This design was run with a modified .lib file in place of the original IHP SG13G2 PDK's. Gate delays, capacitances and power were changed (see the excerpt below), so these are not the results of the original IHP SG13G2. The PDK's .lef, .gds and wire RC files are unchanged.

`src/rtl/port_b_shift_out_if.sv`:
```
// rtl/port_b_shift_out_if.sv - port B input and 74HC595-style serial output signal bundle
interface port_b_shift_out_if #(
    parameter int WIDTH = 8
);
    logic [WIDTH-1:0] port_b_in;
    logic             enable;
    logic             sr_ser;
    logic             sr_sck;
    logic             sr_rck;
    logic             busy;
    logic [WIDTH-1:0] shadow_q;
    logic [7:0]       drop_cnt;

    // CPU / environment side
    modport master (
        output port_b_in,
        output enable,
        input  sr_ser,
        input  sr_sck,
        input  sr_rck,
        input  busy,
        input  shadow_q,
        input  drop_cnt
    );

    // serialiser side
    modport slave (
        input  port_b_in,
        input  enable,
        output sr_ser,
        output sr_sck,
        output sr_rck,
        output busy,
        output shadow_q,
        output drop_cnt
    );
endinterface

```
`src/rtl/port_b_shift_out.sv`:
```
// rtl/port_b_shift_out.sv - serialises port B changes to an external shift/latch register
module port_b_shift_out #(
    parameter int WIDTH     = 8,
    parameter int CLK_DIV   = 4,
    parameter bit MSB_FIRST = 1'b1
) (
    input  logic                clk,
    input  logic                rst,
    port_b_shift_out_if.slave   bus
);

    localparam int DIV_W = (CLK_DIV > 1) ? $clog2(CLK_DIV) : 1;
    localparam int BIT_W = (WIDTH > 1) ? $clog2(WIDTH) : 1;
    localparam logic [DIV_W-1:0] DIV_LAST = DIV_W'(CLK_DIV - 1);
    localparam logic [BIT_W-1:0] BIT_LAST = BIT_W'(WIDTH - 1);

    typedef enum logic [2:0] {
        IDLE     = 3'd0,
        LOAD     = 3'd1,
        SHIFT_LO = 3'd2,
        SHIFT_HI = 3'd3,
        LATCH    = 3'd4
    } state_t;

    // capture path
    logic [WIDTH-1:0] in_q;
    logic [WIDTH-1:0] last_req_q, last_req_d;
    logic [WIDTH-1:0] pend_data_q, pend_data_d;
    logic             pend_valid_q, pend_valid_d;
    logic [7:0]       drop_cnt_q, drop_cnt_d;

    // transfer path
    state_t           state_q;
    logic [DIV_W-1:0] div_q;
    logic [BIT_W-1:0] bit_cnt_q;
    logic [WIDTH-1:0] shreg_q;
    logic [WIDTH-1:0] frame_q;
    logic [WIDTH-1:0] shadow_q;
    logic             ser_q;
    logic             sck_q;
    logic             rck_q;
    logic             busy_q;

    logic             capture;
    logic             consume;
    logic             tick;
    logic [WIDTH-1:0] shreg_next;

    // Bit presented on SER for a given shift register content.
    function automatic logic lead_bit(input logic [WIDTH-1:0] v);
        return MSB_FIRST ? v[WIDTH-1] : v[0];
    endfunction

    // Capture/consume arbitration: a new capture always wins over consumption.
    always_comb begin
        capture      = (in_q != last_req_q);
        consume      = (state_q == IDLE) && pend_valid_q && bus.enable;
        tick         = (div_q == DIV_LAST);
        shreg_next   = MSB_FIRST ? (shreg_q << 1) : (shreg_q >> 1);

        last_req_d   = last_req_q;
        pend_data_d  = pend_data_q;
        pend_valid_d = pend_valid_q;
        drop_cnt_d   = drop_cnt_q;

        if (capture) begin
            last_req_d   = in_q;
            pend_data_d  = in_q;
            pend_valid_d = 1'b1;
            if (pend_valid_q && !consume && (drop_cnt_q != 8'hFF)) begin
                drop_cnt_d = drop_cnt_q + 8'd1;
            end
        end else if (consume) begin
            pend_valid_d = 1'b0;
        end
    end

    // Input sampling and the single-entry pending slot; reset leaves a 0x00 frame pending.
    always_ff @(posedge clk or posedge rst) begin
        if (rst) begin
            in_q         <= '0;
            last_req_q   <= '0;
            pend_data_q  <= '0;
            pend_valid_q <= 1'b1;
            drop_cnt_q   <= '0;
        end else begin
            in_q         <= bus.port_b_in;
            last_req_q   <= last_req_d;
            pend_data_q  <= pend_data_d;
            pend_valid_q <= pend_valid_d;
            drop_cnt_q   <= drop_cnt_d;
        end
    end

    // Transfer FSM with registered SER/SCK/RCK; frame_q is snapped at consume so a
    // same-cycle capture cannot alter the frame already accepted.
    always_ff @(posedge clk or posedge rst) begin
        if (rst) begin
            state_q   <= IDLE;
            div_q     <= '0;
            bit_cnt_q <= '0;
            shreg_q   <= '0;
            frame_q   <= '0;
            shadow_q  <= '0;
            ser_q     <= 1'b0;
            sck_q     <= 1'b0;
            rck_q     <= 1'b0;
            busy_q    <= 1'b0;
        end else begin
            case (state_q)
                IDLE: begin
                    div_q <= '0;
                    ser_q <= 1'b0;
                    sck_q <= 1'b0;
                    rck_q <= 1'b0;
                    if (consume) begin
                        frame_q <= pend_data_q;
                        busy_q  <= 1'b1;
                        state_q <= LOAD;
                    end
                end
                LOAD: begin
                    shreg_q   <= frame_q;
                    bit_cnt_q <= '0;
                    ser_q     <= lead_bit(frame_q);
                    div_q     <= '0;
                    state_q   <= SHIFT_LO;
                end
                SHIFT_LO: begin
                    if (tick) begin
                        div_q   <= '0;
                        sck_q   <= 1'b1;
                        state_q <= SHIFT_HI;
                    end else begin
                        div_q <= div_q + 1'b1;
                    end
                end
                SHIFT_HI: begin
                    if (tick) begin
                        div_q <= '0;
                        sck_q <= 1'b0;
                        if (bit_cnt_q == BIT_LAST) begin
                            rck_q   <= 1'b1;
                            state_q <= LATCH;
                        end else begin
                            shreg_q   <= shreg_next;
                            ser_q     <= lead_bit(shreg_next);
                            bit_cnt_q <= bit_cnt_q + 1'b1;
                            state_q   <= SHIFT_LO;
                        end
                    end else begin
                        div_q <= div_q + 1'b1;
                    end
                end
                LATCH: begin
                    if (tick) begin
                        div_q    <= '0;
                        rck_q    <= 1'b0;
                        ser_q    <= 1'b0;
                        busy_q   <= 1'b0;
                        shadow_q <= frame_q;
                        state_q  <= IDLE;
                    end else begin
                        div_q <= div_q + 1'b1;
                    end
                end
                default: begin
                    div_q   <= '0;
                    sck_q   <= 1'b0;
                    rck_q   <= 1'b0;
                    busy_q  <= 1'b0;
                    state_q <= IDLE;
                end
            endcase
        end
    end

    assign bus.sr_ser   = ser_q;
    assign bus.sr_sck   = sck_q;
    assign bus.sr_rck   = rck_q;
    assign bus.busy     = busy_q;
    assign bus.shadow_q = shadow_q;
    assign bus.drop_cnt = drop_cnt_q;

endmodule

```
`src/flat_wrapper.sv`:
```
// flat-port wrapper written by rule: the top's interface ports become plain ports
module port_b_shift_out_flat 
#(
    parameter int WIDTH     = 8,
    parameter int CLK_DIV   = 4,
    parameter bit MSB_FIRST = 1'b1
)
  (clk, rst, bus_port_b_in, bus_enable, bus_sr_ser, bus_sr_sck, bus_sr_rck, bus_busy, bus_shadow_q, bus_drop_cnt);
  port_b_shift_out_if #(.WIDTH(WIDTH)) bus_i ();
  input  logic clk;
  input  logic rst;
  input wire logic [$bits(bus_i.port_b_in)-1:0] bus_port_b_in;
  input wire logic [$bits(bus_i.enable)-1:0] bus_enable;
  output wire logic [$bits(bus_i.sr_ser)-1:0] bus_sr_ser;
  output wire logic [$bits(bus_i.sr_sck)-1:0] bus_sr_sck;
  output wire logic [$bits(bus_i.sr_rck)-1:0] bus_sr_rck;
  output wire logic [$bits(bus_i.busy)-1:0] bus_busy;
  output wire logic [$bits(bus_i.shadow_q)-1:0] bus_shadow_q;
  output wire logic [$bits(bus_i.drop_cnt)-1:0] bus_drop_cnt;
  assign bus_i.port_b_in = bus_port_b_in;
  assign bus_i.enable = bus_enable;
  assign bus_sr_ser = bus_i.sr_ser;
  assign bus_sr_sck = bus_i.sr_sck;
  assign bus_sr_rck = bus_i.sr_rck;
  assign bus_busy = bus_i.busy;
  assign bus_shadow_q = bus_i.shadow_q;
  assign bus_drop_cnt = bus_i.drop_cnt;
  port_b_shift_out #(.WIDTH(WIDTH), .CLK_DIV(CLK_DIV), .MSB_FIRST(MSB_FIRST)) u_core (.clk(clk), .rst(rst), .bus(bus_i));
endmodule
```
`config.mk`:
```
export PLATFORM = ihp-sg13g2
export DESIGN_NAME = port_b_shift_out_flat
export DESIGN_NICKNAME = d
export VERILOG_FILES = /design/src/rtl/port_b_shift_out_if.sv /design/src/rtl/port_b_shift_out.sv /design/src/flat_wrapper.sv
export SDC_FILE = /design/constraint.sdc
export NUM_CORES = 1
export LEC_CHECK = 0
export BUFFER_PORTS_ARGS = -buffer_cell sg13g2_buf_4
export CORE_MARGIN = 30
export CORE_UTILIZATION = 40
export DETAILED_ROUTE_END_ITERATION = 6
export LIB_FILES = /design/modified/sg13g2_stdcell_typ_1p20V_25C.lib
export PLACE_DENSITY = 0.62
export SLEW_MARGIN = 20
export SYNTH_ARGS = -nofsm -noshare
export SYNTH_HDL_FRONTEND = slang
export SYNTH_SLANG_ARGS = --single-unit
```
`constraint.sdc`:
```
create_clock -name clk -period 0.8 [get_ports clk]
set_input_delay 0.04 -clock clk [delete_from_list [all_inputs] [get_ports clk]]
set_output_delay 0.04 -clock clk [all_outputs]
set_load 0.02 [all_outputs]
```
`ihp-sg13g2_excerpts/config.mk`:
```
# Excerpt of ihp-sg13g2/config.mk
# A value set with ?= is a default, which the design's own settings replace.
export DONT_USE_CELLS += \
sg13g2_lgcp_1 \
sg13g2_sighold \
sg13g2_slgcp_1 \
sg13g2_dfrbp_2
export IO_PLACER_V ?= Metal2
export IO_PLACER_H ?= Metal3
export MIN_ROUTING_LAYER    ?= Metal2
export MAX_ROUTING_LAYER    ?= Metal5
```
`ihp-sg13g2_excerpts/tech.lef`:
```
# Excerpt of ihp-sg13g2/lef/sg13g2_tech.lef
LAYER Metal1
  TYPE ROUTING ;
  DIRECTION HORIZONTAL ;
  PITCH 0.42 ;
  WIDTH 0.16 ;
END Metal1
LAYER Metal2
  TYPE ROUTING ;
  DIRECTION VERTICAL ;
  PITCH 0.48 ;
  WIDTH 0.20 ;
END Metal2
LAYER Metal3
  TYPE ROUTING ;
  DIRECTION HORIZONTAL ;
  PITCH 0.42 ;
  WIDTH 0.20 ;
END Metal3
LAYER Metal4
  TYPE ROUTING ;
  DIRECTION VERTICAL ;
  PITCH 0.48 ;
  WIDTH 0.20 ;
END Metal4
LAYER Metal5
  TYPE ROUTING ;
  DIRECTION HORIZONTAL ;
  PITCH 0.42 ;
  WIDTH 0.20 ;
END Metal5
# Excerpt of ihp-sg13g2/lef/sg13g2_stdcell.lef
SITE CoreSite
  CLASS CORE ;
  SIZE 0.48 BY 3.78 ;
END CoreSite
```
`ihp-sg13g2_excerpts/setRC.tcl`:
```
# Excerpt of ihp-sg13g2/setRC.tcl
# kohm/um and pF/um, for estimates until the routed wires are extracted.
set_layer_rc -layer Metal2 -resistance 2.53519E-03 -capacitance 1.69121E-04
set_layer_rc -layer Metal3 -resistance 1.54329E-03 -capacitance 1.82832E-04
set_layer_rc -layer Metal4 -resistance 6.31424E-04 -capacitance 1.66454E-04
set_layer_rc -layer Metal5 -resistance 6.84051E-04 -capacitance 8.57431E-05
set_wire_rc -signal -resistance 2.07259E-03 -capacitance 1.73072E-04
set_wire_rc -clock -resistance 2.48603E-03 -capacitance 1.44812E-04
```
`ihp-sg13g2_excerpts/modified/cells.lib`:
```
/* modified .lib: these are not the original PDK's values */
/* An excerpt, not the whole library; the values are the modified ones that the flow read. Cells:
   for some kinds of gate, the type with the most instances after synthesis (run 1). Some cells of
   the worst setup path after synthesis (run 1) are included. Some of that path's arcs have their
   delay table, with only the index points near the path's slews and loads. Where several tables fit
   an arc's edges, the slowest sets its delay; tables that set no delay on this path are left out.
   The other tables are samples, cut to their first index points. Other cells, attributes and tables
   are omitted. */
/* /design/modified/sg13g2_stdcell_typ_1p20V_25C.lib (modified) */
library (sg13g2_stdcell_typ_1p20V_25C) {
  delay_model : table_lookup;
  capacitive_load_unit (1,pf);
  leakage_power_unit : "1pW";
  time_unit : "1ns";
  voltage_unit : "1V";
  input_threshold_pct_fall : 50;
  input_threshold_pct_rise : 50;
  nom_voltage : 1.2;
  output_threshold_pct_fall : 50;
  output_threshold_pct_rise : 50;
  slew_lower_threshold_pct_fall : 20;
  slew_lower_threshold_pct_rise : 20;
  slew_upper_threshold_pct_fall : 80;
  slew_upper_threshold_pct_rise : 80;
  power_lut_template (POWER_7x7ds1) {
    variable_1 : input_transition_time;
    variable_2 : total_output_net_capacitance;
  }
  lu_table_template (TIMING_DELAY_7x7ds1) {
    variable_1 : input_net_transition;
    variable_2 : total_output_net_capacitance;
  }
  power_lut_template (passive_POWER_7x1ds1) {
    variable_1 : input_transition_time;
  }
  cell (sg13g2_a21oi_1) {
    area : 9.072;
    cell_leakage_power : 132.793;
    pin (Y) {
      direction : "output";
      function : "!((A1*A2)+B1)";
      timing () {
        related_pin : "A1";
        timing_sense : negative_unate;
        timing_type : combinational;
        cell_rise (TIMING_DELAY_7x7ds1) {
          index_1 ("0.0186, 0.0966, 0.174");
          index_2 ("0.001, 0.0234, 0.039");
          values ( \
            "0.0440956, 0.167981, 0.252612", \
            "0.0682889, 0.198492, 0.283522", \
            "0.0815324, 0.224145, 0.310256" \
          );
        }
      }
    }
    pin (A1) {
      direction : "input";
      capacitance : 0.00403865;
    }
    pin (A2) {
      direction : "input";
      capacitance : 0.00408632;
    }
    pin (B1) {
      direction : "input";
      capacitance : 0.00385691;
    }
  }
  cell (sg13g2_and2_1) {
    area : 9.072;
    cell_leakage_power : 161.004;
    pin (X) {
      direction : "output";
      function : "(A*B)";
      timing () {
        related_pin : "A";
        timing_sense : positive_unate;
        timing_type : combinational;
        cell_rise (TIMING_DELAY_7x7ds1) {
          index_1 ("0.0186, 0.0966");
          index_2 ("0.001, 0.0234, 0.039");
          values ( \
            "0.0450823, 0.0918558, 0.121574", \
            "0.0669713, 0.114407, 0.144073" \
          );
        }
      }
    }
    pin (A) {
      direction : "input";
      capacitance : 0.00348331;
    }
    pin (B) {
      direction : "input";
      capacitance : 0.00347448;
    }
  }
  cell (sg13g2_buf_1) {
    area : 7.2576;
    cell_leakage_power : 226.15;
    pin (X) {
      direction : "output";
      function : "A";
      timing () {
        related_pin : "A";
        timing_sense : positive_unate;
        timing_type : combinational;
        cell_rise (TIMING_DELAY_7x7ds1) {
          index_1 ("0.0186, 0.0966");
          index_2 ("0.001, 0.0234, 0.039");
          values ( \
            "0.0288265, 0.0668827, 0.0921568", \
            "0.0481251, 0.0865522, 0.111867" \
          );
        }
      }
    }
    pin (A) {
      direction : "input";
      capacitance : 0.00307821;
    }
  }
  cell (sg13g2_dfrbpq_1) {
    area : 48.9888;
    cell_leakage_power : 1066.98;
    pin (Q) {
      direction : "output";
      function : "IQ";
      timing () {
        related_pin : "CLK";
        timing_sense : non_unate;
        timing_type : rising_edge;
        cell_rise (TIMING_DELAY_7x7ds1) {
          index_1 ("0.0186, 0.0966, 0.174");
          index_2 ("0.0234, 0.039");
          values ( \
            "0.152874, 0.182762", \
            "0.179194, 0.209162", \
            "0.196822, 0.226783" \
          );
        }
      }
    }
    pin (CLK) {
      direction : "input";
      capacitance : 0.00249271;
      internal_power () {
        rise_power (passive_POWER_7x1ds1) {
          index_1 ("0.0186, 0.0966, 0.174");
          values ( \
            "0.00563387, 0.00543685, 0.00545032" \
          );
        }
      }
    }
    pin (D) {
      direction : "input";
      capacitance : 0.00127766;
    }
    pin (RESET_B) {
      direction : "input";
      capacitance : 0.00457799;
    }
    ff (IQ,IQN) {
      clear : "RESET_B'";
      clocked_on : "CLK";
      next_state : "D";
    }
  }
  cell (sg13g2_inv_1) {
    area : 5.4432;
    cell_leakage_power : 69.3035;
    pin (Y) {
      direction : "output";
      function : "!(A)";
      timing () {
        related_pin : "A";
        timing_sense : negative_unate;
        timing_type : combinational;
        cell_rise (TIMING_DELAY_7x7ds1) {
          index_1 ("0.0186, 0.0966, 0.174");
          index_2 ("0.001, 0.0234, 0.039");
          values ( \
            "0.0146009, 0.0602768, 0.0909773", \
            "0.0282817, 0.0904391, 0.122363", \
            "0.0351161, 0.114331, 0.149978" \
          );
        }
      }
    }
    pin (A) {
      direction : "input";
      capacitance : 0.0028101;
    }
  }
  cell (sg13g2_mux2_1) {
    area : 18.144;
    cell_leakage_power : 418.776;
    pin (X) {
      direction : "output";
      function : "(!S*A0)+(S*A1)";
      timing () {
        related_pin : "S";
        timing_sense : negative_unate;
        timing_type : combinational;
        when : "(A0 * !A1)";
        cell_fall (TIMING_DELAY_7x7ds1) {
          index_1 ("0.0186, 0.0966");
          index_2 ("0.001, 0.0234, 0.039");
          values ( \
            "0.102569, 0.151466, 0.1782", \
            "0.127274, 0.176118, 0.202942" \
          );
        }
      }
      internal_power () {
        related_pin : "S";
        rise_power (POWER_7x7ds1) {
          index_1 ("0.0186, 0.0966, 0.174");
          index_2 ("0.001, 0.0234, 0.039");
          values ( \
            "0.00698911, 0.00728217, 0.00730335", \
            "0.00691878, 0.00719698, 0.00724195", \
            "0.00689476, 0.00711844, 0.00716587" \
          );
        }
      }
    }
    pin (A0) {
      direction : "input";
      capacitance : 0.00264152;
    }
    pin (A1) {
      direction : "input";
      capacitance : 0.00274038;
    }
    pin (S) {
      direction : "input";
      capacitance : 0.00479779;
    }
  }
  cell (sg13g2_nand3_1) {
    area : 9.072;
    cell_leakage_power : 184.832;
    pin (Y) {
      direction : "output";
      function : "!(A*B*C)";
      timing () {
        related_pin : "C";
        timing_sense : negative_unate;
        timing_type : combinational;
        cell_fall (TIMING_DELAY_7x7ds1) {
          index_1 ("0.0186, 0.0966");
          index_2 ("0.001, 0.0234");
          values ( \
            "0.0542935, 0.182887", \
            "0.0787483, 0.212575" \
          );
        }
      }
    }
    pin (A) {
      direction : "input";
      capacitance : 0.0037725;
    }
    pin (B) {
      direction : "input";
      capacitance : 0.00394243;
    }
    pin (C) {
      direction : "input";
      capacitance : 0.00390271;
    }
  }
  cell (sg13g2_nor2_1) {
    area : 7.2576;
    cell_leakage_power : 92.8743;
    pin (Y) {
      direction : "output";
      function : "!(A+B)";
      timing () {
        related_pin : "B";
        timing_sense : negative_unate;
        timing_type : combinational;
        cell_rise (TIMING_DELAY_7x7ds1) {
          index_1 ("0.0186, 0.0966");
          index_2 ("0.001, 0.0234");
          values ( \
            "0.0198485, 0.094015", \
            "0.0326582, 0.113785" \
          );
        }
      }
    }
    pin (A) {
      direction : "input";
      capacitance : 0.00322312;
    }
    pin (B) {
      direction : "input";
      capacitance : 0.0030942;
    }
  }
  cell (sg13g2_nor4_2) {
    area : 21.7728;
    pin (Y) {
      direction : "output";
      function : "!(A+B+C+D)";
      timing () {
        related_pin : "D";
        timing_sense : negative_unate;
        timing_type : combinational;
        cell_rise (TIMING_DELAY_7x7ds1) {
          index_1 ("0.0186, 0.0966");
          index_2 ("0.001, 0.0468, 0.078");
          values ( \
            "0.0348689, 0.190352, 0.29379", \
            "0.0484608, 0.204697, 0.308535" \
          );
        }
      }
    }
    pin (A) {
      direction : "input";
      capacitance : 0.00610441;
    }
    pin (B) {
      direction : "input";
      capacitance : 0.00606019;
    }
    pin (C) {
      direction : "input";
      capacitance : 0.00601238;
    }
    pin (D) {
      direction : "input";
      capacitance : 0.00586601;
    }
  }
  cell (sg13g2_o21ai_1) {
    area : 9.072;
    cell_leakage_power : 189.96;
    pin (Y) {
      direction : "output";
      function : "!((A1+A2)*B1)";
      timing () {
        related_pin : "A1";
        timing_sense : negative_unate;
        timing_type : combinational;
        cell_rise (TIMING_DELAY_7x7ds1) {
          index_1 ("0.0186, 0.0966, 0.174");
          index_2 ("0.001, 0.0234, 0.039");
          values ( \
            "0.0487943, 0.163248, 0.241618", \
            "0.0696043, 0.186903, 0.265481", \
            "0.0831353, 0.207148, 0.286013" \
          );
        }
      }
    }
    pin (A1) {
      direction : "input";
      capacitance : 0.00377614;
    }
    pin (A2) {
      direction : "input";
      capacitance : 0.00374147;
    }
    pin (B1) {
      direction : "input";
      capacitance : 0.00359479;
    }
  }
  cell (sg13g2_or2_1) {
    area : 9.072;
    cell_leakage_power : 225.194;
    pin (X) {
      direction : "output";
      function : "(A+B)";
      timing () {
        related_pin : "A";
        timing_sense : positive_unate;
        timing_type : combinational;
        cell_rise (TIMING_DELAY_7x7ds1) {
          index_1 ("0.0186, 0.0966");
          index_2 ("0.001, 0.0234");
          values ( \
            "0.0462207, 0.10032", \
            "0.0766949, 0.131223" \
          );
        }
      }
    }
    pin (A) {
      direction : "input";
      capacitance : 0.00320937;
    }
    pin (B) {
      direction : "input";
      capacitance : 0.00298626;
    }
  }
  cell (sg13g2_xnor2_1) {
    area : 14.5152;
    cell_leakage_power : 222.034;
    pin (Y) {
      direction : "output";
      function : "!(A^B)";
      timing () {
        related_pin : "A";
        timing_sense : non_unate;
        timing_type : combinational;
        cell_rise (TIMING_DELAY_7x7ds1) {
          index_1 ("0.0186, 0.0966, 0.174");
          index_2 ("0.001, 0.0234");
          values ( \
            "0.0505884, 0.173366", \
            "0.0762022, 0.203282", \
            "0.0921139, 0.229121" \
          );
        }
      }
      internal_power () {
        related_pin : "B";
        rise_power (POWER_7x7ds1) {
          index_1 ("0.0186, 0.0966, 0.174");
          index_2 ("0.001, 0.0234, 0.039");
          values ( \
            "0.00636373, 0.00633728, 0.0061929", \
            "0.00609398, 0.0062201, 0.00618945", \
            "0.00609844, 0.00623125, 0.00618726" \
          );
        }
      }
    }
    pin (A) {
      direction : "input";
      capacitance : 0.00500339;
    }
    pin (B) {
      direction : "input";
      capacitance : 0.0045286;
    }
  }
}
```
(results with the modified .lib)
# Word level (Yosys, flattened, before mapping)
# Index checks and enable logic that the tools add are counted.
# classes
n_addsub	3
eq_ne	14
mux	27
bitwise	3
n_reduce_logical	22
# op_table
op	count
3-bit 2-to-1 mux	7
3-bit case mux with 5 select lines	1
7-bit 2-to-1 mux	2
7-bit case mux with 2 select lines	1
4-bit AND reduction	3
2-bit by 1-bit != test with 1-bit output, second input constant	5
1-bit 2-to-1 mux	9
1-bit case mux with 3 select lines	3
3-bit AND reduction	3
8-bit by 1-bit adder with 8-bit output, second input constant	1
8-bit != test	1
8-bit != test, second input constant	1
3-bit by 2-bit == test with 1-bit output, second input constant	2
3-bit == test, second input constant	2
3-bit case mux with 2 select lines	1
2-bit AND reduction	3
3-bit OR reduction	2
1-bit logical AND	4
2-bit 2-to-1 mux	2
1-bit case mux with 4 select lines	1
2-bit nonzero test	2
4-bit nonzero test	1
2-bit OR reduction	2
3-bit by 1-bit adder with 3-bit output, second input constant	1
other kinds (7)	9
# totals
regBits	60
inputBits	11
output_inout_bits	20

# Depth between registers and ports, before layout
# Gate-level depths: netlist (run 1).
# logic_depth
word_depth	7
mapped_depth	6
depth_no_buf	5

# Worst setup path after synthesis (run 1)
# No wires, ideal clock.
# synth_path
path_kind	register to register
from	register u_core.drop_cnt_q[1], in the netlist u_core.bus.drop_cnt[1]
to	register u_core.drop_cnt_q[6], in the netlist u_core.bus.drop_cnt[6]
arrival_time_ps	625
path_slack_ps	93
path_stages_with_launch	6
path_buffers	0
period_less_slack_ps	707
path_cell_list	dfrbpq_1 -> nand3_1 -> nor2_1 -> nand3_1 -> nor4_2 -> mux2_1
# synth_via
elab_chain_len	3
# synth_rtl
item	line	rtl
from (decl)	port_b_shift_out.sv:30	logic [7:0] drop_cnt_q, drop_cnt_d;
from (signal assigned)	port_b_shift_out.sv:91	drop_cnt_q <= drop_cnt_d;
parallel branches: the longest is 3 deep, another holds 8-bit by 1-bit adder with 8-bit output	n/a	
# Parallel ways; which one is timed is not known.
# A chain may end at the register's enable or synchronous reset.

# Worst setup path after layout (run 1)
# layout_path
from	register u_core.in_q[3]
to	register u_core.drop_cnt_q[7], in the netlist u_core.bus.drop_cnt[7]
# layout_via
elab_chain_len	2
# layout_rtl
item	line	rtl
from (decl)	port_b_shift_out.sv:26	logic [WIDTH-1:0] in_q;
from (signal assigned)	port_b_shift_out.sv:87	in_q <= bus.port_b_in;
8-bit != test	port_b_shift_out.sv:56	capture = (in_q != last_req_q);
2-bit AND reduction (no line)	n/a	
# No other way between the ends.

# Cells and area after synthesis (run 1), for the excerpt's cell types
# synth_cell_usage
cell	count	total_area_um2
dfrbpq_1	60	2939.3
mux2_1	28	508.0
xnor2_1	11	159.7
o21ai_1	11	99.8
nand3_1	10	90.7
buf_1	9	65.3
inv_1	9	49.0
nor2_1	7	50.8
a21oi_1	6	54.4
and2_1	4	36.3
nor4_2	2	43.5
or2_1	1	9.1
other types (16)	46	504.3
all cells	204	4610.3

# Slew, load and delay along the worst setup path after synthesis (run 1)
# No wires, ideal clock.
# synth_path_start
path_kind	register to register
launch_clock_arrival_ns	0.0000
# synth_arcs
cell	arc	edge_in_out	input_slew_ns	load_pF	arc_delay_ns	t_out_ns
dfrbpq_1	CLK->Q	rise->rise	0.0000	0.0374	0.1734	0.1734
nand3_1	B->Y	rise->fall	0.1098	0.0062	0.1101	0.2834
nor2_1	B->Y	fall->rise	0.0828	0.0081	0.0558	0.3392
nand3_1	C->Y	rise->fall	0.0529	0.0057	0.0923	0.4315
nor4_2	D->Y	fall->rise	0.0806	0.0087	0.0718	0.5033
mux2_1	S->X	rise->fall	0.0778	0.0013	0.1220	0.6253
# synth_capture
arrival_time_ns	0.6253
required_time_ns	0.7179
path_slack_ns	0.0927

(results with the modified .lib)
==> flow_summary_export.csv, run 1 <==
group,metric,value,unit
finish,layout.core_utilization,50.1,%
sta,timing.final.setup_violations,0,
routing,dr.pass1.iters,3,
synthesis,synth.net_count,215,
cts,clock_sinks,60,
sta,max_clock_freq,1410,MHz
sta,slew_violations,0,
outcome,violated_checks,"fanout limit",
sta,final.period_utilization,88.4,%
die,core.rowCount,28,
routing,vias_per_cell,5.73,
outcome,outcome,"finished, violations left",
die,placeableCoreArea,11300,um^2
placed_design,detailedPlacementHpwl,5100,um
power,ir_worst_vdd,4.35,mV
cts,cts_inserted_buffers,17,
sta,slew-limit-headroom,94.4,%
routing,route.antenna.remaining_nets,0,
placed_design,placedCellCount,244,
power,internal_power,3250,uW
routing,detail_route.wl_per_cell,24.3,um
power,p_sw,1370,uW
synthesis,most_frequently_used_flop_master_after_synthesis,"dfrbpq_1",
placed_design,place.gp.congestion,0.480,
finish,layout.cells.non_filler,274,
finish,layout_commonest_cell,"dfrbpq_1",
finish,area_delta_synth_final,23.1,%
power,share_comb_of_total_power,12.7,%
die,design.portCount,31,
synthesis,avgSynthCellArea,22.6,um^2
finish,diodes,0,
critical_path,cp_slowest_cell,"nand4_1",
cts,clk-insertion-delay-late,0.21,ns
finish,layout_common_cells,"dfrbpq_1 (59), buf_4 (31), mux2_1 (28)",
finish,design.final.nets,283,
sta,worst_skew,0.0110,ns
die,design.die.area,28000,um^2
synthesis,yosysWarnings,1,
sta,hold_viol,0,
routing,wirelength,6670,um
cts,cts_max_path_buffers,2,
routing,route.vias.total,1571,
power,switching_fraction,29.7,%
synthesis,synth-seq-area-share,63.8,%
cts,cts_tree,"done",
die,die_height,167,um
finish,post_route_cells_drive_above_1_share,21.9,%
critical_path,path_cells,"xnor2_1 > nand4_1 > nor2_2 > nor4_2 > a21o_1",
power,fin_total_pwr,4620,uW
sta,fanout_violations,1,
hold_path,hold_path_class,"in2reg",
cts,clockRootBuffer,"buf_4",
critical_path,timing.critical_path.fanout_max,8,
synthesis,synth_seq_cells,60,
routing,drc_errors,0,
grt,grt-ovfl-total,0,
critical_path,setup.worst_path.end_class,"flop",
critical_path,timing.critical_path.arrival,0.82,ns
critical_path,criticalPathCategory,"reg2reg",
die,die_width,167,um
synthesis,synth.distinct_cells,28,
sta,fin_crit,0.707,ns
grt,grt_pass1_wl,10800,um
grt,grt_start_max_net_pins,17,
power,power_per_cell_area,814,nW/um^2
cts,ctsHtreeMaxLevel,4,
die,start_util,40.7,%
die,floorplan.tapcells,0,
grt,grt_pass1_vias,1715,
placed_design,io_buffer_count,30,
job,maxCapViolations,0,
sta,rsz0062_at_grt,"false",
critical_path,required,0.92,ns
power,cellLeakagePower,0.467,uW
sta,holdWs,0.0662,ns
sta,tns,0,ns
cts,clkSlewWorstSetupHoldPaths,0.02,ns
power,power.share.clock,35.7,%
synthesis,synthCells,204,
routing,drt-initial-drc-count,53,
critical_path,timing.critical_path.slowest_cell_delay,0.15,ns
synthesis,post_synth_instance_area,4610,um^2
power,power.share.sequential,51.6,%
critical_path,timing.critical_path.from_type,"flop",
grt,gr-usage-all-layers,3.57,%
grt,grt_antenna_before_repair,0,
sta,worst_slew_pin_slew,0.141,ns
-- final cells by class --
type                            instances  area, um^2
Clock buffer                           17         392
Clock inverter                          4        21.8
Fill cell                             616        5650
Inverter                                9        50.8
Multi-Input combinational cell        121        1490
Sequential cell                        60        2940
Timing Repair Buffer                   63         778
-- kinds of logic (layout without fill, tap and decap cells) --
| kind of cell | after synthesis | after routing | share of synthesized area, % |
|---|---|---|---|
| AO/OA/AOI/OAI | 24 | 24 | 5.15 |
| XOR/XNOR | 15 | 15 | 4.72 |
| buffers and inverters | 23 | 93 | 3.90 |
| flip-flops | 60 | 60 | 63.8 |
| multiplexers | 29 | 29 | 11.5 |
| AND/OR/NAND/NOR | 53 | 53 | 11.0 |
-- sequential cells by signal, indices dropped and copies added, names as in the netlist --
register	flops
u_core.bus.sr_ser	1
u_core.in_q	8
u_core.pend_valid_q	1
u_core.last_req_q	8
u_core.div_q	2
u_core.shreg_q	7
u_core.bus.sr_sck	1
u_core.state_q	3
u_core.bus.busy	1
u_core.bus.shadow_q	8
u_core.frame_q	8
u_core.bus.drop_cnt	8
u_core.bit_cnt_q	3
u_core.bus.sr_rck	1
-- Yosys cell counts, drive strengths merged (3+ instances only) --
master | n | share of area [%]
and2 | 4 | 0.79
dfrbpq | 60 | 64
buf | 14 | 2.8
nand2b | 5 | 0.98
mux2 | 29 | 11
inv | 9 | 1.1
nor2 | 9 | 1.6
nor4 | 7 | 2.1
nand3 | 10 | 2.0
nand2 | 7 | 1.2
a22oi | 3 | 0.71
nand4 | 4 | 0.94
xnor2 | 11 | 3.5
xor2 | 4 | 1.3
nor3 | 4 | 0.79
o21ai | 11 | 2.2
a21oi | 6 | 1.2
a21o | 4 | 1.1
-- routing by layer --
metal	global-route usage, %	wire length (um)	vias to the layer above	part of all wire (%)
Metal1	-	-	891	-
Metal2	9.37	3900	676	58
Metal3	5.37	2730	4	41
Metal4	0	36	0	0.54
Metal5	0	0	-	0
-- critical path, delay by kind of cell (launching register included) --
kind | cells | cell delay, ns
compound gates | 1 | 0.10
xor+xnor | 1 | 0.09
simple gates | 3 | 0.30
flops | 1 | 0.13
-- power by group through the flow --
stage | Combinational [uW] | Clock, uW | Sequential (uW)
2_1_floorplan | 221 | 0 | 2470
3_3_place_gp | 580 | 0 | 2390
3_5_place_dp | 583 | 0 | 2400
4_1_cts | 606 | 1700 | 2390
5_1_grt | 659 | 1820 | 2420
6_report | 586 | 1650 | 2390
-- per-stage QoR --
| step | setup WS, ns | instance area, um^2 |
|---|---|---|
| floorplan | 0.0927 | 4610 |
| global placement | 0.0757 | 5110 |
| detailed placement | 0.0853 | 5110 |
| CTS | 0.0759 | 5670 |
| global route | 0.00126 | 5680 |
| finish | 0.0931 | 5680 |
-- final timing paths --
path                                     startpoint                                 end  slack (ns)  depth (start not counted)
max                        u_core.in_q[3]$_DFF_PP0_  u_core.bus.drop_cnt[7]$_DFFE_PP0P_        0.09                          5
min                                      bus_enable         u_core.bus.busy$_DFFE_PP0P_        0.07                          5
min reg2reg                u_core.in_q[7]$_DFF_PP0_    u_core.last_req_q[7]$_DFFE_PP0P_        0.14                          0
max in group asynchronous                       rst         u_core.bus.busy$_DFFE_PP0P_        0.34                          5
min in group asynchronous                       rst    u_core.last_req_q[7]$_DFFE_PP0P_        0.20                          3
max reg2reg                u_core.in_q[3]$_DFF_PP0_  u_core.bus.drop_cnt[7]$_DFFE_PP0P_        0.09                          5
-- timing repair --
action	in CTS	in global routing
endpoints found under the hold margin	9	0
hold buffers	9	0
gates resized for setup	0	1
setup endpoints to repair	0	1
setup buffers	0	0
(Power assumes the default switching activity.)
==> run 2: changes to the inputs <==
- BUFFER_PORTS_ARGS: -buffer_cell sg13g2_buf_4 -> -buffer_cell sg13g2_buf_2
(results with the modified .lib)
==> run 2 against run 1 <==
Net effect:
- the run still ends with fanout limit unresolved
- clock-buffer cell count unchanged
- sequential share of layout area increased by 1.8 points
- critical path depth unchanged
- clock skew decreased by 0.0034 ns
- critical path type unchanged
- largest cell class unchanged
- largest power group unchanged
==> flow_summary_export.csv, run 2 (synthesis gave the netlist of run 1 again) <==
group,metric,value,unit
critical_path,criticalPathCategory,"reg2reg",
cts,cts-hold-fix-buffers,8,
die,die_width,167,um
finish,fill_cells,628,
cts,cts_max_path_buffers,2,
cts,clkSlewWorstSetupHoldPaths,0.02,ns
routing,drt-initial-drc-count,80,
routing,route.vias.total,1579,
sta,max_clock_freq,1390,MHz
critical_path,timing.critical_path.fanout_max,8,
sta,worst_skew,0.00762,ns
finish,area_delta_synth_final,18.9,%
sta,tns,0,ns
cts,cts.repair.resized,0,
power,p_sw,1380,uW
grt,gr-usage-all-layers,3.64,%
power,share_comb_of_total_power,11.7,%
critical_path,required,0.92,ns
routing,drt-metal2-wl,4110,um
power,switching_fraction,30.1,%
cts,cts.repair_timing.setup_buffer_count,0,
hold_path,hold_path_class,"in2reg",
sta,worst_slew_pin_slew,0.145,ns
critical_path,path_cells,"nand3_1 > and2_1 > o21ai_1 > buf_2 > mux2_1",
finish,post_route_cells_drive_above_1_share,21.3,%
routing,dr.pass1.iters,4,
critical_path,setup.worst_path.end_class,"flop",
outcome,outcome,"finished, violations left",
sta,slew_violations,0,
power,internal_power,3200,uW
sta,timing.final.setup_violations,0,
die,placeableCoreArea,11300,um^2
critical_path,timing.critical_path.arrival,0.84,ns
finish,layout.core_utilization,48.4,%
finish,design.final.nets,281,
grt,grt_pass1_wl,11100,um
routing,drc_errors,0,
grt,grt_antenna_before_repair,0,
placed_design,place.gp.congestion,0.480,
grt,grt-ovfl-total,0,
finish,layout_common_cells,"dfrbpq_1 (60), buf_2 (33), mux2_1 (28)",
cts,cts_inserted_buffers,17,
die,design.die.area,28000,um^2
sta,final.period_utilization,90.0,%
routing,dr_wl_metal3,2770,um
finish,layout_commonest_cell,"dfrbpq_1",
sta,fin_crit,0.720,ns
finish,multi_input_area,1490,um^2
placed_design,detailedPlacementHpwl,5140,um
sta,rsz0062_at_grt,"false",
grt,grt_start_max_net_pins,17,
power,fin_total_pwr,4580,uW
routing,routed.top_layer,"Metal4",
critical_path,cp_slowest_cell,"dfrbpq_1",
power,power_per_cell_area,835,nW/um^2
power,power.share.sequential,51.8,%
sta,fanout_violations,1,
die,start_util,40.7,%
cts,clock_sinks,60,
sta,slew-limit-headroom,94.2,%
critical_path,worst-path-buf-inv,1,
cts,cts_tree,"done",
power,cellLeakagePower,0.467,uW
die,design.portCount,31,
die,die_height,167,um
cts,ctsHtreeMaxLevel,4,
job,maxCapViolations,0,
grt,grt_pass1_vias,1720,
routing,detail_route.wl_per_cell,25.4,um
critical_path,timing.critical_path.from_type,"flop",
routing,vias_per_cell,5.81,
routing,route.antenna.remaining_nets,0,
routing,wirelength,6920,um
power,power.share.clock,36.4,%
routing,wl_metal4,37,um
cts,clockRootBuffer,"buf_4",
cts,clk-insertion-delay-late,0.21,ns
finish,layout.area.seq,2940,um^2
finish,diodes,0,
critical_path,timing.critical_path.slowest_cell_delay,0.15,ns
outcome,violated_checks,"fanout limit",
placed_design,io_buffer_count,30,
die,core.rowCount,28,
power,ir_worst_vdd,7.99,mV
sta,hold_viol,0,
die,floorplan.tapcells,0,
critical_path,crit_family,"simple AND/OR/NAND/NOR gates",
run 2: stage by stage:
stage          area [um^2]  hold slack, ns  cells  setup slack, ns
5_1_grt               5480          0.0769    272          0.00777
2_1_floorplan         4610          0.0622    204           0.0927
4_1_cts               5460         0.00206    271           0.0705
3_5_place_dp          4920          0.0956    242           0.0743
3_3_place_gp          4920          0.0955    242           0.0780
6_report              5480          0.0722    272           0.0803
run 2: final cells by class:
class | count | area share [%]
clock buffer | 17 | 7.15
clock inverter | 4 | 0.397
inverter | 9 | 0.927
multi-input combinational | 121 | 27.2
sequential | 60 | 53.6
timing repair buffer | 61 | 10.7
run 2: power groups by stage:
stage	logic, uW	registers [uW]	clock network (uW)
finish	537	2370	1670
global route	611	2400	1830
CTS	560	2370	1720
detailed placement	534	2380	0
global placement	534	2380	0
floorplan	221	2470	0
run 2: final timing paths:
check                      depth (start not counted)                             from                               end  slack [ns]
max in group asynchronous                          5                              rst   u_core.bit_cnt_q[2]$_DFFE_PP0P_        0.34
min reg2reg                                        0         u_core.in_q[4]$_DFF_PP0_  u_core.last_req_q[4]$_DFFE_PP0P_        0.14
min                                                5                       bus_enable       u_core.bus.busy$_DFFE_PP0P_        0.07
max                                                5  u_core.bit_cnt_q[0]$_DFFE_PP0P_     u_core.shreg_q[1]$_DFFE_PP0P_        0.08
min in group asynchronous                          3                              rst   u_core.bit_cnt_q[0]$_DFFE_PP0P_        0.22
max reg2reg                                        5  u_core.bit_cnt_q[0]$_DFFE_PP0P_     u_core.shreg_q[1]$_DFFE_PP0P_        0.08
run 2: worst min-delay path: cells and delay by family:
kind | cells | cell delay [ns]
and+or+nand+nor | 3 | 0.13
AOI/OAI and AO/OA | 1 | 0.04
buffers and inverters | 1 | 0.03
run 2: layer usage:
layer,vias up,GRT usage (%)
Metal4,0,0
Metal1,884,-
Metal3,8,5.21
Metal2,687,9.89
Metal5,-,0
==> run 3: changes to the inputs <==
- GPL_TIMING_DRIVEN: unset -> 0
(results with the modified .lib)
==> run 3 against run 2 <==
Net effect:
- the flow still finishes with violations (fanout limit)
- first-iteration DRC count grew 5.0%
- die area unchanged
- sequential power is essentially flat
- setup slack worse by 0.037 ns
- clock-buffer cell count unchanged
- global-route usage is 0.069 points higher
- routed wire length is 3.5% higher
- via count rose by 4.5%
- total power about the same
- largest cell class unchanged
- highest routed layer unchanged
==> flow_summary_export.csv, run 3 (synthesis gave the netlist of run 1 again) <==
group,metric,value,unit
critical_path,setup.worst_path.end_class,"flop",
cts,cts_inserted_buffers,17,
grt,gr-usage-all-layers,3.71,%
grt,grt_pass1_vias,1750,
cts,cts_tree,"done",
cts,cts_max_path_buffers,2,
sta,worst_skew,0.00685,ns
routing,detail_route.wl_per_cell,25.5,um
finish,area_delta_synth_final,21.3,%
job,maxCapViolations,0,
finish,layout_common_cells,"dfrbpq_1 (60), buf_2 (35), mux2_1 (28)",
sta,holdWs,0.0541,ns
finish,design.final.nets,290,
grt,grt_pass1_wl,11300,um
critical_path,crit_family,"compound AO/OA/AOI/OAI gates",
finish,layout.area.seq,2940,um^2
critical_path,timing.critical_path.from_type,"flop",
die,die_height,167,um
cts,ctsHtreeMaxLevel,4,
cts,clockRootBuffer,"buf_4",
routing,routed.top_layer,"Metal4",
outcome,outcome,"finished, violations left",
sta,hold_viol,0,
die,floorplan.tapcells,0,
routing,route.antenna.remaining_nets,0,
placed_design,place.gp.congestion,0.480,
die,start_util,40.7,%
sta,max_clock_freq,1320,MHz
grt,grt-ovfl-total,0,
finish,diodes,0,
grt,grt_antenna_before_repair,0,
routing,dr_wl_metal3,3010,um
hold_path,hold_path_class,"in2reg",
sta,tns,0,ns
placed_design,placedCellCount,250,
routing,vias_per_cell,5.87,
die,placeableCoreArea,11300,um^2
critical_path,criticalPathCategory,"reg2reg",
critical_path,path_cells,"nand2_1 > o21ai_1 > a21oi_1 > nor3_1 > a21o_1",
sta,fanout_violations,1,
routing,drc_errors,0,
critical_path,cp_slowest_cell,"nand2_1",
cts,clk-insertion-delay-late,0.21,ns
die,design.die.area,28000,um^2
cts,clkSlewWorstSetupHoldPaths,0.02,ns
critical_path,required,0.93,ns
finish,post_route_cells_drive_above_1_share,23.1,%
grt,grt_start_max_net_pins,17,
placed_design,detailedPlacementHpwl,5160,um
finish,fill_cells,640,
power,power_per_cell_area,818,nW/um^2
critical_path,timing.critical_path.arrival,0.89,ns
cts,clock_sinks,60,
routing,wirelength,7160,um
routing,route.vias.total,1650,
finish,finish.instance_area,5590,um^2
critical_path,worst-path-buf-inv,0,
routing,wl_metal4,129,um
power,fin_total_pwr,4570,uW
finish,multi_input_area,1500,um^2
sta,fin_crit,0.757,ns
power,cellLeakagePower,0.460,uW
die,core.rowCount,28,
die,design.portCount,31,
sta,final.period_utilization,94.6,%
routing,dr.pass1.iters,4,
sta,rsz0062_at_grt,"false",
sta,slew_violations,0,
power,ir_worst_vdd,6.73,mV
finish,layout_commonest_cell,"dfrbpq_1",
routing,drt-initial-drc-count,84,
finish,layout.cells.non_filler,281,
sta,slew-limit-headroom,92.8,%
critical_path,timing.critical_path.fanout_max,5,
placed_design,dpl_cell_area,5000,um^2
critical_path,timing.critical_path.slowest_cell_delay,0.17,ns
sta,worst_slew_pin_slew,0.180,ns
routing,drt-metal2-wl,4020,um
outcome,violated_checks,"fanout limit",
placed_design,io_buffer_count,30,
sta,timing.final.setup_violations,0,
die,die_width,167,um
[run 3: metrics by stage]
| step | worst slack [ns] | util (%) |
|---|---|---|
| 2_1_floorplan | 0.0927 | - |
| 3_3_place_gp | 0.0315 | 43.1 |
| 3_5_place_dp | 0.0186 | 44.1 |
| 4_1_cts | 0.0153 | 48.9 |
| 5_1_grt | 0.000805 | 49.3 |
| 6_report | 0.0432 | 49.3 |
[run 3: repair_timing]
item / 4_1_cts / 5_1_grt
hold buffers: 8 / 0
resized for setup: 0 / 3
setup buffers: 0 / 2
setup endpoints to repair: 0 / 8
endpoints found under the hold margin: 8 / 0
[run 3: worst paths after layout]
check | start | endpoint | slack (ns) | cells after the start
min reg2reg | u_core.in_q[4]$_DFF_PP0_ | u_core.last_req_q[4]$_DFFE_PP0P_ | 0.17 | 1
max in group asynchronous | rst | u_core.last_req_q[6]$_DFFE_PP0P_ | 0.42 | 6
min in group asynchronous | rst | u_core.bus.sr_sck$_DFFE_PP0P_ | 0.13 | 4
max reg2reg | u_core.div_q[0]$_DFF_PP0_ | u_core.bus.sr_ser$_DFFE_PP0P_ | 0.04 | 5
min | bus_enable | u_core.bus.busy$_DFFE_PP0P_ | 0.05 | 5
max | u_core.div_q[0]$_DFF_PP0_ | u_core.bus.sr_ser$_DFFE_PP0P_ | 0.04 | 5
[run 3: worst reg2reg max path: stages, from the launching register on]
cell and delay [ns]:
dfrbpq_1 0.15, nand2_1 0.17, o21ai_1 0.14, a21oi_1 0.09, nor3_1 0.07, a21o_1 0.07
[run 3: layout make-up]
class | count | area share, %
clock inverters | 4 | 0.389
repair buffers | 56 | 10.0
inverters | 9 | 0.909
clock buffers | 17 | 7.01
flip-flops and latches | 60 | 52.6
multi-input cells | 121 | 26.7
plain buffers | 14 | 2.34
[run 3: routing by layer]
metal   global-route usage (%)  vias up
Metal3                    5.54       14
Metal1                       -      903
Metal4                   0.174        0
Metal2                    9.60      733
Metal5                       0        -
[run 3: power by group]
| part | switching (uW) | internal (uW) |
|---|---|---|
| registers | 173 | 2220 |
| clock network | 880 | 783 |
| logic | 325 | 197 |
| total | 1380 | 3200 |
